[src/rtl/core_trap_ctrl.sv]
// rtl/core_trap_ctrl.sv - trap/mret sequencer driving the single CSR write port and fetch redirect
module core_trap_ctrl #(
    parameter int                  DATA_W       = 32,
    parameter int                  CSR_W        = 12,
    parameter logic [CSR_W-1:0]    MSTATUS_ADDR = 12'h300,
    parameter logic [CSR_W-1:0]    MEPC_ADDR    = 12'h341,
    parameter logic [CSR_W-1:0]    MCAUSE_ADDR  = 12'h342,
    parameter logic [DATA_W-1:0]   IRQ_CAUSE    = 32'h8000_000B
) (
    input  logic              clk_i,
    input  logic              rst_n_i,
    input  logic              exc_req_i,
    input  logic [DATA_W-1:0] exc_cause_i,
    input  logic [DATA_W-1:0] exc_pc_i,
    input  logic              irq_i,
    input  logic [DATA_W-1:0] int_pc_i,
    input  logic              int_pc_vld_i,
    input  logic              mret_i,
    input  logic [CSR_W-1:0]  ex_csr_waddr_i,
    input  logic              ex_csr_waddr_vld_i,
    input  logic [DATA_W-1:0] ex_csr_wdata_i,
    input  logic [DATA_W-1:0] csr_mtvec_i,
    input  logic [DATA_W-1:0] csr_mepc_i,
    input  logic [DATA_W-1:0] csr_mstatus_i,
    output logic [CSR_W-1:0]  csr_waddr_o,
    output logic              csr_waddr_vld_o,
    output logic [DATA_W-1:0] csr_wdata_o,
    output logic              stall_o,
    output logic              flush_o,
    output logic              jump_vld_o,
    output logic [DATA_W-1:0] jump_addr_o
);

    typedef enum logic [2:0] {
        IDLE,
        W_MEPC,
        W_MCAUSE,
        W_MSTATUS,
        R_MSTATUS,
        JUMP
    } state_t;

    state_t            state_q, state_d;
    logic [DATA_W-1:0] pc_q;
    logic [DATA_W-1:0] cause_q;
    logic              mret_q;

    logic is_idle, take_exc, take_irq, take_mret, accept;
    logic [DATA_W-1:0] trap_mstatus, mret_mstatus;

    assign is_idle   = (state_q == IDLE);
    assign take_exc  = is_idle & exc_req_i;
    assign take_irq  = is_idle & ~exc_req_i & irq_i & csr_mstatus_i[3] & int_pc_vld_i;
    assign take_mret = is_idle & ~exc_req_i & ~(irq_i & csr_mstatus_i[3] & int_pc_vld_i) & mret_i;
    assign accept    = take_exc | take_irq | take_mret;

    // MPIE <- MIE, MIE <- 0 on trap; MIE <- MPIE, MPIE <- 1 on return; MPP stays machine mode.
    always_comb begin
        trap_mstatus        = csr_mstatus_i;
        trap_mstatus[7]     = csr_mstatus_i[3];
        trap_mstatus[3]     = 1'b0;
        trap_mstatus[12:11] = 2'b11;
        mret_mstatus        = csr_mstatus_i;
        mret_mstatus[3]     = csr_mstatus_i[7];
        mret_mstatus[7]     = 1'b1;
        mret_mstatus[12:11] = 2'b11;
    end

    always_ff @(posedge clk_i) begin
        if (!rst_n_i) begin
            state_q <= IDLE;
            pc_q    <= '0;
            cause_q <= '0;
            mret_q  <= 1'b0;
        end else begin
            state_q <= state_d;
            if (take_exc) begin
                pc_q    <= exc_pc_i;
                cause_q <= exc_cause_i;
                mret_q  <= 1'b0;
            end else if (take_irq) begin
                pc_q    <= int_pc_i;
                cause_q <= IRQ_CAUSE;
                mret_q  <= 1'b0;
            end else if (take_mret) begin
                mret_q  <= 1'b1;
            end
        end
    end

    always_comb begin
        state_d         = state_q;
        csr_waddr_o     = '0;
        csr_waddr_vld_o = 1'b0;
        csr_wdata_o     = '0;
        stall_o         = 1'b1;
        flush_o         = 1'b0;
        jump_vld_o      = 1'b0;
        jump_addr_o     = '0;
        case (state_q)
            IDLE: begin
                if (take_exc || take_irq) begin
                    state_d = W_MEPC;
                end else if (take_mret) begin
                    state_d = R_MSTATUS;
                end else begin
                    stall_o         = 1'b0;
                    csr_waddr_o     = ex_csr_waddr_i;
                    csr_waddr_vld_o = ex_csr_waddr_vld_i;
                    csr_wdata_o     = ex_csr_wdata_i;
                end
            end
            W_MEPC: begin
                state_d         = W_MCAUSE;
                csr_waddr_o     = MEPC_ADDR;
                csr_waddr_vld_o = 1'b1;
                csr_wdata_o     = pc_q;
            end
            W_MCAUSE: begin
                state_d         = W_MSTATUS;
                csr_waddr_o     = MCAUSE_ADDR;
                csr_waddr_vld_o = 1'b1;
                csr_wdata_o     = cause_q;
            end
            W_MSTATUS: begin
                state_d         = JUMP;
                csr_waddr_o     = MSTATUS_ADDR;
                csr_waddr_vld_o = 1'b1;
                csr_wdata_o     = trap_mstatus;
            end
            R_MSTATUS: begin
                state_d         = JUMP;
                csr_waddr_o     = MSTATUS_ADDR;
                csr_waddr_vld_o = 1'b1;
                csr_wdata_o     = mret_mstatus;
            end
            JUMP: begin
                state_d     = IDLE;
                flush_o     = 1'b1;
                jump_vld_o  = 1'b1;
                jump_addr_o = mret_q ? csr_mepc_i : {csr_mtvec_i[DATA_W-1:2], 2'b00};
            end
            default: state_d = IDLE;
        endcase
        if (!rst_n_i) begin
            csr_waddr_o     = '0;
            csr_waddr_vld_o = 1'b0;
            csr_wdata_o     = '0;
            stall_o         = 1'b0;
            flush_o         = 1'b0;
            jump_vld_o      = 1'b0;
            jump_addr_o     = '0;
        end
    end

    logic unused_ok;
    assign unused_ok = accept;

endmodule

[config.mk]
export PLATFORM = ihp-sg13g2
export DESIGN_NAME = core_trap_ctrl
export DESIGN_NICKNAME = d
export VERILOG_FILES = /design/src/rtl/core_trap_ctrl.sv
export SDC_FILE = /design/constraint.sdc
export NUM_CORES = 1
export LEC_CHECK = 0
export BUFFER_PORTS_ARGS = -buffer_cell sg13g2_buf_1
export CORE_MARGIN = 20
export CORE_UTILIZATION = 25
export DETAILED_ROUTE_END_ITERATION = 10
export SETUP_SLACK_MARGIN = 0.02
export SLEW_MARGIN = 10
export SYNTH_ARGS = -nofsm -noshare
export SYNTH_HDL_FRONTEND = slang
export SYNTH_SLANG_ARGS = --single-unit
[constraint.sdc]
create_clock -name clk_i -period 2.3 [get_ports clk_i]
set_clock_uncertainty 0.1 [all_clocks]
set_input_delay 0.23 -clock clk_i [delete_from_list [all_inputs] [get_ports clk_i]]
set_output_delay 0.23 -clock clk_i [all_outputs]
set_load 0.005 [all_outputs]
Word-level counts from Yosys, hierarchy flattened
Cells that the tools add are included.
Storage, ports and cells
  input bits: 243
  bits in latches: 0
  memory bits (read-only): 0
  memories: 0
  bits in registers: 68
  word-level logic and storage cells: 56
  RAM bits: 0
Operators by class
  multiplexer cells: 28
  multiply operators: 0
  equality and inequality tests: 6
  shift operators: 0
  order comparisons: 0
  add/subtract/negate cells: 0
  div/mod/pow operators: 0
  reduce and logical (&&, ||, !) cells: 6
  bitwise operators: 12
Operator list (number)
  32-bit 2-to-1 mux: 10
  32-bit case mux with 5 select lines: 1
  12-bit case mux with 4 select lines: 1
  12-bit 2-to-1 mux: 3
  3-bit case mux with 4 select lines: 1
  1-bit AND: 9
  1-bit 2-to-1 mux: 9
  3-bit by 2-bit equality test with 1-bit output (second input constant): 2
  3-bit equality test (second input constant): 2
  3-bit 2-to-1 mux: 2
  4-bit OR reduction: 1
  3-bit by 1-bit equality test with 1-bit output (second input constant): 1
  3-bit zero test: 1
  3-bit by 1-bit != test with 1-bit output (second input constant): 1
  1-bit NOT: 3
  3-bit OR reduction: 1
  1-bit case mux with 2 select lines: 1
  2-bit nonzero test: 1
  2-bit OR reduction: 1
  1-bit logical OR: 1

Longest topological paths before layout
Gate-level depths: netlist of the first run.
  word-level depth: 9
  mapped depth: 7
  mapped depth without buffers: 4

Worst setup path after synthesis of the first run
Ideal clock, no wire load.
  kind: input port to output port
  start point: input int_pc_vld_i
  end point: output csr_wdata_o[28]
  path slack: 1061 ps
  data arrival time: 909 ps
  stages: 6
  required time: 1970 ps
  cell sequence: and3_1 > buf_1 > nor4_2 > buf_4 > buf_8 > a21o_1
On the way
  word-level cells in the longest chain between the ends: 8
  elaborated cells between the ends (all ways): 10
  those cells by class: 4 x mux; 5 x bitwise; 1 x reduce/logical
Ends and longest elaborated chain
  start, declared: line 17  | input logic int_pc_vld_i,
  1-bit AND: line 54  | assign take_mret = is_idle & ~exc_req_i & ~(irq_i & csr_mstatus_i[3] & int_pc_vld_i) & mret_i;
  1-bit NOT: line 54
  1-bit AND (2 in a row): line 54
  32-bit 2-to-1 mux: line 104  | end else if (take_mret) begin
  32-bit 2-to-1 mux (*): line 102  | if (take_exc || take_irq) begin
  32-bit case mux with 5 select lines (*): line 100  | case (state_q)
  32-bit 2-to-1 mux (*): line 145  | if (!rst_n_i) begin
  end, declared: line 27  | output logic [DATA_W-1:0] csr_wdata_o,
Every way passes the cells marked *; elsewhere a longest branch is shown, timed or not.

Final worst setup path of the first run
  start point: register state_q[1]
  end point: output csr_wdata_o[22]
On the way
  word-level cells in the longest chain between the ends: 9
  elaborated cells between the ends (all ways): 17
  those cells by class: 4 x eq/ne; 4 x mux; 7 x bitwise; 2 x reduce/logical
Ends and longest elaborated chain
  start, declared: line 43  | state_t state_q, state_d;
  start signal, assigned: line 76  | state_q <= state_d;
  3-bit zero test: line 51, 100
  1-bit AND: line 53, 54
  1-bit AND (3 in a row): line 53  | assign take_irq = is_idle & ~exc_req_i & irq_i & csr_mstatus_i[3] & int_pc_vld_i;
  1-bit logical OR: line 102
  32-bit 2-to-1 mux: line 102
  32-bit case mux with 5 select lines (*): line 100
  32-bit 2-to-1 mux (*): line 145
Marked as above.

==> results of run 1 <==
==> sequential cells by signal (all words and copies together) (netlist names) <==
register and cells:
state_q 3, cause_q 32, pc_q 32, mret_q 1
==> cells in the final DEF (no fill, tap or decap), drive strengths merged, types with 10 or more instances in the layout <==
| cell type | synthesis | layout |
|---|---|---|
| mux2 | 32 | 32 |
| dlygate4sd3 | 0 | 10 |
| buf | 66 | 426 |
| a21o | 42 | 42 |
| a21oi | 84 | 84 |
| and2 | 11 | 11 |
| a22oi | 31 | 31 |
| nand3b | 39 | 39 |
| tiehi | 1 | 68 |
| dfrbpq | 68 | 68 |
| nor2b | 34 | 34 |
| o21ai | 77 | 77 |
| nor2 | 68 | 68 |
| nand2 | 39 | 39 |
| inv | 61 | 73 |
==> tightest hold or removal path, stage by stage <==
cell and delay (ps):
buf_1 50, a22oi_1 70, nor2_1 40
==> worst paths after layout <==
check / start / to / slack [ps] / cells after the start
setup / recovery: state_q[1] / csr_wdata_o[22] / 250 / 7
hold / removal: exc_cause_i[29] / cause_q[29] / 20 / 3
setup reg to reg: state_q[0] / cause_q[8] / 460 / 7
hold reg to reg: pc_q[13] / pc_q[13] / 190 / 2
==> power breakdown <==
| part | switching (mW) | internal, mW |
|---|---|---|
| Clock | 0.446 | 1.06 |
| Combinational | 0.618 | 0.463 |
| Sequential | 0.0653 | 1.86 |
==> routing by layer <==
layer	vias to the layer above	global-route usage, %
Metal5	-	0
Metal3	69	11.99
Metal1	3197	-
Metal2	2515	17.26
Metal4	0	0
==> area by class of cell <==
cell class / count / share of cell area, %
Inverter: 61 / 2.534
Timing Repair Buffer: 419 / 24.30
Clock inverter: 12 / 0.4984
Multi-Input combinational cell: 489 / 37.77
Sequential cell: 68 / 25.42
Clock buffer: 17 / 5.718
Tie cell: 68 / 3.766
==> kinds of logic after synthesis <==
logic type / after synthesis / share of synthesized area (%)
buffers and inverters: 127 / 12.98
flip-flops: 68 / 34.98
AO/OA/AOI/OAI: 237 / 24.99
AND/OR/NAND/NOR: 220 / 20.88
other: 1 / 0.07621
multiplexers: 32 / 6.097
==> per-stage QoR <==
step | cells | hold slack (ps) | power, mW
2_1_floorplan | 752 | 165.4 | 2.773
3_3_place_gp | 1093 | 177.8 | 2.995
3_5_place_dp | 1093 | 180.8 | 3.015
4_1_cts | 1124 | 2.179 | 4.539
5_1_grt | 1134 | 1.506 | 4.761
6_report | 1134 | 24.11 | 4.514
==> repair_timing <==
item | in CTS | in global routing
endpoints found under the hold margin | 2 | 8
hold buffers | 2 | 8
endpoints found under the setup margin | 0 | 18
gates resized for setup | 0 | 1
setup buffers | 0 | 2
==> reports/results.ini, run 1 <==
[status]
run_status = finished with violations
violations = fanout limit

[routing]
wl_per_cell_um = 27.09
vias_per_cell = 5.098
first_pass_iters = 4
wl_metal4_um = 370
antenna_violating_nets_post_route = 0
vias = 5781
wl_metal3_um = 14420
drc = 0
top_layer_used = Metal4
finalWirelength_um = 30720
wl_metal2_um = 15930
drtIter0Drc = 221

[grt]
antenna_found_initial = 0
grt_start_max_net_pins = 17
grtUsageTotal_pct = 7.177
first_global_vias = 6064
grt_overflow = 0
grt_pass1_wl_um = 43930

[placement]
dp_hpwl_um = 26510
placedInstanceArea_um2 = 12090
portBuffers = 318
pre_cts_ws_ps = 349.8
gp_congestion = 0.5848

[finish]
n_fill_cell = 2468
post-route-util_pct = 35.58
multi_input_area_um2 = 4950
n_antenna_cell = 0
seqCellArea_um2 = 3331
final_area_um2 = 13110
drive_gt1_share_pct = 2.734
final_nets = 1367
area_growth_pct = 37.61

[synth]
synthFlopType = dfrbpq_1
ys_seq_elements = 68
synth_most_common_cell = a21oi_1
netlist_area_um2 = 9524
synthDistinctLibCells = 29
yosys.area.top_type_share_pct = 34.98
yosys_warnings = 1
syn_avg_cell_area_um2 = 13.90
synthTopCellsByCount = a21oi_1, o21ai_1, dfrbpq_1, nor2_1, inv_1
synth_area_leader_cell = dfrbpq_1
seq_area_frac_synth_pct = 34.98
syn_inst = 685
yosys-top-cells-area = dfrbpq_1, a21oi_1, o21ai_1, mux2_1, a21o_1

[sta]
slew-limit-headroom_pct = 79.21
setup_tns_ps = 0
drv_fanout = 1
layout_setup_ws_ps = 250.6
final_hold_viol_count = 0
setup_viol = 0
drv_slew = 0
tightest_slew_ps = 521.2
fmax_ghz = 0.4880
rsz0062_at_grt = no
period_share_pct = 89.10
min_period_ps = 2049

[cts]
cts_tree = built
clk_pin_slew_ps = 30
cts_buffers = 17
clock_sinks = 68
htreeDepth = 4
clockBufferDepth = 2
clockRootBuffer = buf_8
clock_latency_ps = 300

[critical_path]
cpMaxStageDelayCell = nor4_2
cp_max_fo = 8
end_kind = primary output
path_buf_inv = 4
arrival_ps = 1720
crit_type = reg -> out
cp_common_cell = buf_1
max_stage_delay_ps = 300
crit_family = buffers and inverters
crit_chain = buf_1, nand2b_1, nor4_2, buf_8, buf_1, a21o_1, buf_1
start_kind = register
required_ps = 1970

[pwr]
leakage_nw = 1535
p_per_area_nw_per_um2 = 344.5
ir_drop_uv = 8220

[die]
ios = 323
rows = 50
die_x_um = 235.2
tap_cells = 0
die_area_um2 = 55310
die_h_um = 235.2
initial_core_util_pct = 25.86
coreArea_um2 = 36830

[flow_run]
drv_cap = 0

[worst_hold_path]
hold_class = in -> reg

Note: power is estimated with default switching activity, not from simulation.
==> run 2, diff against run 1 <==
--- a/config.mk
+++ b/config.mk
@@ -6,9 +6,13 @@
 export NUM_CORES = 1
 export LEC_CHECK = 0
 export BUFFER_PORTS_ARGS = -buffer_cell sg13g2_buf_1
+export CELL_PAD_IN_SITES_DETAIL_PLACEMENT = 0
+export CELL_PAD_IN_SITES_GLOBAL_PLACEMENT = 2
 export CORE_MARGIN = 20
 export CORE_UTILIZATION = 25
 export DETAILED_ROUTE_END_ITERATION = 10
+export GPL_TIMING_DRIVEN = 0
+export PLACE_DENSITY_LB_ADDON = 0.1
 export SETUP_SLACK_MARGIN = 0.02
 export SLEW_MARGIN = 10
 export SYNTH_ARGS = -nofsm -noshare
==> constraint.sdc (replaced) <==
create_clock -name clk_i -period 2.07 [get_ports clk_i]
set_clock_uncertainty 0.1 [all_clocks]
set_input_delay 0.207 -clock clk_i [delete_from_list [all_inputs] [get_ports clk_i]]
set_output_delay 0.207 -clock clk_i [all_outputs]
set_load 0.005 [all_outputs]
==> run 2 against run 1 <==
The run still ends with fanout limit unresolved; hold slack lost 12 ps; sequential power is 11% higher; largest power group unchanged; final area grew 7.7%.
==> reports/results.ini, run 2 (same netlist as run 1, synthesis figures left out) <==
[cts]
clockRootBuffer = buf_8
clk_pin_slew_ps = 30  ; about the same
cts_tree = built
clock_sinks = 68  ; unchanged
cts_buffers = 17  ; unchanged
htreeDepth = 4  ; unchanged
clock_latency_ps = 290  ; about the same
clockBufferDepth = 2  ; unchanged

[finish]
final_nets = 1421  ; +4.0%
area_growth_pct = 48.22
n_fill_cell = 2538  ; +2.8%
final_cell_mix = buf_1, a21oi_1, o21ai_1, inv_1
n_antenna_cell = 0  ; unchanged
reg_top3 = cause_q: 32 flops, pc_q: 32 flops, state_q: 3 flops
mostFrequentLayoutCell = buf_1
final_area_um2 = 14120  ; +7.7%
final_cells = 1188  ; +4.8%
drive_gt1_share_pct = 6.481  ; +3.7 points

[critical_path]
rr_startpoint = state_q[2]
arrival_ps = 1640  ; -80 ps
worst-r2r-setup-slack_ps = 160  ; -300 ps
end_kind = primary output
worst-path-stages = 10  ; +3
required_ps = 1760  ; -210 ps
crit_start = state_q[0]
cp_max_fo = 8  ; unchanged
crit_family = buffers and inverters
max_stage_delay_ps = 200  ; -100 ps
rr_worst_depth = 9  ; +2
start_kind = register
endpoint = csr_wdata_o[28]
cpMaxStageDelayCell = dfrbpq_1
crit_chain = buf_8, buf_4, or2_1, nor4_2, buf_4, buf_8, buf_8, buf_4, a21o_1, buf_1
r2r_end = pc_q[24]
path_buf_inv = 7  ; +3
crit_type = reg -> out

[grt]
grt_start_max_net_pins = 17  ; unchanged
first_global_vias = 6656  ; +9.8%
antenna_found_initial = 0  ; unchanged
grtUsageTotal_pct = 9.040  ; +1.9 points
grt_overflow = 0  ; unchanged
grt_pass1_wl_um = 53900  ; +23%

[routing]
wl_metal2_um = 20150  ; +26%
wl_metal3_um = 18030  ; +25%
vias = 6166  ; +6.7%
wl_per_cell_um = 32.49  ; +20%
drc = 0  ; unchanged
antenna_violating_nets_post_route = 0  ; unchanged
first_pass_iters = 4  ; unchanged
vias_per_cell = 5.190  ; +1.8%
drtIter0Drc = 257  ; +16%
wl_metal4_um = 412  ; +11%
finalWirelength_um = 38600  ; +26%

[worst_hold_path]
hold_class = in -> reg
hold_path_depth = 3  ; unchanged

[status]
run_status = finished with violations
violations = fanout limit

[sta]
setup_viol = 0  ; unchanged
drv_slew = 0  ; unchanged
min_period_ps = 1946
rsz0062_at_grt = no
tightest_slew_ps = 427.5  ; -93.74 ps
slew-limit-headroom_pct = 82.95  ; +3.7 points
final_hold_viol_count = 0  ; unchanged
drv_fanout = 1  ; unchanged
fmax_ghz = 0.5140
setup_tns_ps = 0  ; unchanged
period_share_pct = 94.00

[die]
rows = 50  ; unchanged
ios = 323  ; unchanged
die_area_um2 = 55310  ; unchanged
tap_cells = 0  ; unchanged
die_h_um = 235.2  ; unchanged
initial_core_util_pct = 25.86  ; unchanged
coreArea_um2 = 36830  ; unchanged
die_x_um = 235.2  ; unchanged

[pwr]
p_per_area_nw_per_um2 = 386.5  ; +12%
leakage_nw = 1469  ; -4.3%
ir_drop_uv = 8543  ; +3.9%

[flow_run]
drv_cap = 0  ; unchanged

[placement]
gp_congestion = 0.5544  ; -5.2%
placedInstanceArea_um2 = 12750  ; +5.4%
dp_hpwl_um = 33080  ; +25%
portBuffers = 318  ; unchanged
placedCellCount = 1130  ; +3.4%

-- run 2: cell count changes in the layout (fill, tap and decap cells not counted), moves of 4 or more --
cell | previous run | this run
buf_2 | 7 | 23
buf_8 | 3 | 18
dlygate4sd3_1 | 10 | 23
buf_4 | 1 | 11
buf_1 | 399 | 395
buf_16 | 16 | 20
-- run 2: cell type report --
| cell class | count | area [µm²] | area share (%) |
|---|---|---|---|
| clock buffers | 17 | 749.3 | 5.308 |
| inverters | 61 | 333.9 | 2.365 |
| multi-input cells | 489 | 4950 | 35.06 |
| plain buffers | 66 | 909.0 | 6.440 |
| repair buffers | 407 | 3284 | 23.26 |
| tie cells | 68 | 493.5 | 3.496 |
| clock inverters | 12 | 65.32 | 0.4627 |
| flip-flops and latches | 68 | 3331 | 23.60 |
-- run 2: timing repair --
item                                   in CTS  in global routing
setup buffers                               4                  2
hold buffers                               23                  0
setup endpoints to repair                  39                 49
endpoints found under the hold margin      23                  0
resized for setup                          16                 17
pin swaps                                   3                  6
-- run 2: tightest hold or removal path: cells and delay by family --
family / cells / cell delay [ps]
AND/OR/NAND/NOR: 1 / 40
AO/OA/AOI/OAI: 1 / 70
buffers and inverters: 1 / 60
-- run 2: power breakdown --
part / internal (mW) / switching [mW] / total [mW]
registers: 2.07 / 0.0666 / 2.14
clock network: 1.17 / 0.511 / 1.69
logic: 0.760 / 0.871 / 1.63
-- run 2: routing by layer --
metal | vias up | global-route usage (%) | share of wire [%]
Metal2 | 2786 | 22.00 | 52
Metal3 | 58 | 14.85 | 47
Metal5 | - | 0 | 0.031
Metal4 | 2 | 0.04761 | 1.1
Metal1 | 3320 | - | -
-- run 2: through the flow --
step           hold slack [ps]  util, %  power [mW]  setup WS (ps)
3_5_place_dp             179.3    34.63       3.721         -151.9
5_1_grt                  10.31    38.33       5.732          20.30
4_1_cts                  1.859    38.08       5.482          21.81
3_3_place_gp             178.6    33.44       3.610          490.6
2_1_floorplan            165.4        -       3.082          876.5
6_report                 12.51    38.33       5.455          124.3
-- run 2: worst min-delay path by stage --
stage	end	startpoint
finish	cause_q[25]	exc_cause_i[25]
global route	cause_q[15]	exc_cause_i[15]
CTS	cause_q[26]	exc_cause_i[26]
floorplan	pc_q[3]	pc_q[3]
detailed placement	pc_q[17]	pc_q[17]
global placement	pc_q[0]	pc_q[0]
==> run 3, diff against run 2 <==
--- a/config.mk
+++ b/config.mk
@@ -5,12 +5,12 @@
 export SDC_FILE = /design/constraint.sdc
 export NUM_CORES = 1
 export LEC_CHECK = 0
-export BUFFER_PORTS_ARGS = -buffer_cell sg13g2_buf_1
 export CELL_PAD_IN_SITES_DETAIL_PLACEMENT = 0
 export CELL_PAD_IN_SITES_GLOBAL_PLACEMENT = 2
 export CORE_MARGIN = 20
 export CORE_UTILIZATION = 25
 export DETAILED_ROUTE_END_ITERATION = 10
+export DONT_BUFFER_PORTS = 1
 export GPL_TIMING_DRIVEN = 0
 export PLACE_DENSITY_LB_ADDON = 0.1
 export SETUP_SLACK_MARGIN = 0.02
==> constraint.sdc (replaced) <==
create_clock -name clk_i -period 1.6 [get_ports clk_i]
set_clock_uncertainty 0.1 [all_clocks]
set_input_delay 0.16 -clock clk_i [delete_from_list [all_inputs] [get_ports clk_i]]
set_output_delay 0.16 -clock clk_i [all_outputs]
set_load 0.005 [all_outputs]
==> run 3 against run 2 <==
The run ends with fanout limit, setup timing unresolved; total power up 36%; flip-flop and latch count unchanged; hold slack about the same; via count down 9.4%; die area unchanged; cell count down 20%; worst setup slack worse by 180 ps; combinational power up 51%; count of clock-buffer cells in the layout unchanged; first-iteration DRC count up 23%; wire length down 1.6%.
==> reports/results.ini, run 3 (same netlist as run 1, synthesis figures left out) <==
[status]
run_status = finished with violations
violations = fanout limit, setup timing

[finish]
n_antenna_cell = 0  ; unchanged
n_fill_cell = 2361  ; -7.0%
final_cell_mix = a21oi_1, o21ai_1, dlygate4sd3_1, inv_1, tiehi
post-route-util_pct = 38.07  ; -0.26 points
seqCellArea_um2 = 3335  ; +0.11%
drive_gt1_share_pct = 17.74  ; +11 points
reg_top3 = cause_q: 32 flops, pc_q: 32 flops, state_q: 3 flops
multi_input_area_um2 = 5117  ; +3.4%
area_growth_pct = 47.23
final_nets = 1180  ; -17%
mostFrequentLayoutCell = a21oi_1

[pwr]
leakage_nw = 1537  ; +4.6%
clkPwrFrac_pct = 29.6  ; -1.3 points
p_sw_share_pct = 26.10  ; -0.47 points
p_per_area_nw_per_um2 = 529.4  ; +37%
p_seq_share_pct = 37.3  ; -1.9 points
total_power_mw = 7.423  ; +36%
pwr-share-comb_pct = 33.2  ; +3.3 points
power.switching_mw = 1.937  ; +34%
p_int_mw = 5.485  ; +37%
ir_drop_uv = 5419  ; -37%

[sta]
min_period_ps = 1657
drv_fanout = 1  ; unchanged
timing.hold.ws_ps = 12.17  ; -0.3453 ps
fmax_ghz = 0.6036
final_hold_viol_count = 0  ; unchanged
layout_setup_ws_ps = -56.85  ; -181.1 ps
rsz0062_at_grt = yes
slew-limit-headroom_pct = 84.13  ; +1.2 points
tightest_slew_ps = 397.8  ; -29.65 ps
setup_viol = 29  ; +29
period_share_pct = 103.6
drv_slew = 0  ; unchanged

[worst_hold_path]
hold_class = in -> reg
hold_path_depth = 3  ; unchanged

[critical_path]
cp_common_cell = buf_16
worst-path-stages = 9  ; -1
arrival_ps = 1400  ; -240 ps
start_kind = register
cp_max_fo = 8  ; unchanged
end_kind = primary output
crit_type = reg -> out
crit_family = buffers and inverters
path_buf_inv = 6  ; -1
cpMaxStageDelayCell = dfrbpq_2
required_ps = 1340  ; -420 ps
max_stage_delay_ps = 190  ; about the same
rr_worst_depth = 10  ; +1
crit_chain = buf_8, buf_16, or2_1, nor4_2, buf_4, buf_16, buf_16, buf_16, a21o_1

[routing]
wl_per_cell_um = 40.12  ; +23%
antenna_violating_nets_post_route = 0  ; unchanged
first_pass_iters = 4  ; unchanged
drc = 0  ; unchanged
vias = 5588  ; -9.4%
vias_per_cell = 5.901  ; +14%
drtIter0Drc = 315  ; +23%
finalWirelength_um = 38000  ; -1.6%

[die]
tap_cells = 0  ; unchanged
die_h_um = 235.2  ; unchanged
rows = 50  ; unchanged
ios = 323  ; unchanged
coreArea_um2 = 36830  ; unchanged
die_x_um = 235.2  ; unchanged
initial_core_util_pct = 25.86  ; unchanged
die_area_um2 = 55310  ; unchanged

[cts]
clock_sinks = 68  ; unchanged
clockBufferDepth = 2  ; unchanged
clk_pin_slew_ps = 30  ; about the same
cts_buffers = 17  ; unchanged
clockRootBuffer = buf_8
clock_latency_ps = 300  ; about the same
htreeDepth = 4  ; unchanged
cts_tree = built

[placement]
pre_cts_ws_ps = -550.1  ; -398.2 ps
portBuffers = 0  ; -100%
gp_congestion = 0.5855  ; +5.6%
dp_hpwl_um = 31380  ; -5.2%

[grt]
grt_overflow = 0  ; unchanged
grtUsageTotal_pct = 8.665  ; -0.37 points
grt_start_max_net_pins = 17  ; unchanged
first_global_vias = 5698  ; -14%
antenna_found_initial = 0  ; unchanged
grt_pass1_wl_um = 50670  ; -6.0%

[flow_run]
drv_cap = 0  ; unchanged

## run 3: final timing paths
check	start	endpoint	slack, ps
worst min-delay path	int_pc_i[0]	pc_q[0]	10
worst min register to register	pc_q[27]	pc_q[27]	190
worst max register to register	state_q[2]	cause_q[4]	100
worst max-delay path	state_q[0]	csr_wdata_o[29]	-60
## run 3: worst reg2reg max path: stages (launching register included)
cell	delay, ps
dfrbpq_1	180
buf_8	90
buf_1	80
nor3_2	140
and2_1	150
buf_8	80
buf_4	130
buf_8	100
buf_2	160
a22oi_1	100
nor2_1	70
## run 3: layout make-up
| type | instances | area share [%] |
|---|---|---|
| Buffer | 65 | 8.398 |
| Clock buffer | 17 | 5.344 |
| Clock inverter | 12 | 0.4658 |
| Inverter | 61 | 2.407 |
| Multi-Input combinational cell | 489 | 36.49 |
| Sequential cell | 68 | 23.78 |
| Tie cell | 68 | 3.520 |
| Timing Repair Buffer | 167 | 19.59 |
## run 3: power by group through the flow
| stage | Combinational [mW] | Clock, mW | Sequential [mW] |
|---|---|---|---|
| after floorplan | 1.23 | 0 | 2.76 |
| after global placement | 1.67 | 0 | 2.78 |
| after detailed placement | 1.82 | 0 | 2.79 |
| after CTS | 2.27 | 2.22 | 2.77 |
| after global routing | 2.66 | 2.30 | 2.79 |
| final | 2.46 | 2.19 | 2.77 |
## run 3: metrics by stage
step / instances / setup TNS, ps / instance area [µm²]
6_report: 947 / -739.6 / 14020
3_3_place_gp: 752 / 0 / 10010
4_1_cts: 927 / -1448 / 13370
3_5_place_dp: 807 / -22930 / 10410
5_1_grt: 947 / -4271 / 14020
2_1_floorplan: 752 / 0 / 10010
## run 3: repair_timing
action | in CTS | in global routing
hold buffers | 77 | 0
resized for setup | 120 | 76
setup buffers | 15 | 16
endpoints found under the setup margin | 124 | 97
pin swaps | 37 | 38
hold endpoints to repair | 57 | 0
## run 3: per-layer routing
metal	vias to the layer above	track usage (%)	wire length, µm
Metal1	2841	-	-
Metal2	2637	21.83	19600
Metal3	110	13.70	16990
Metal4	0	0	1405
Metal5	-	0	0
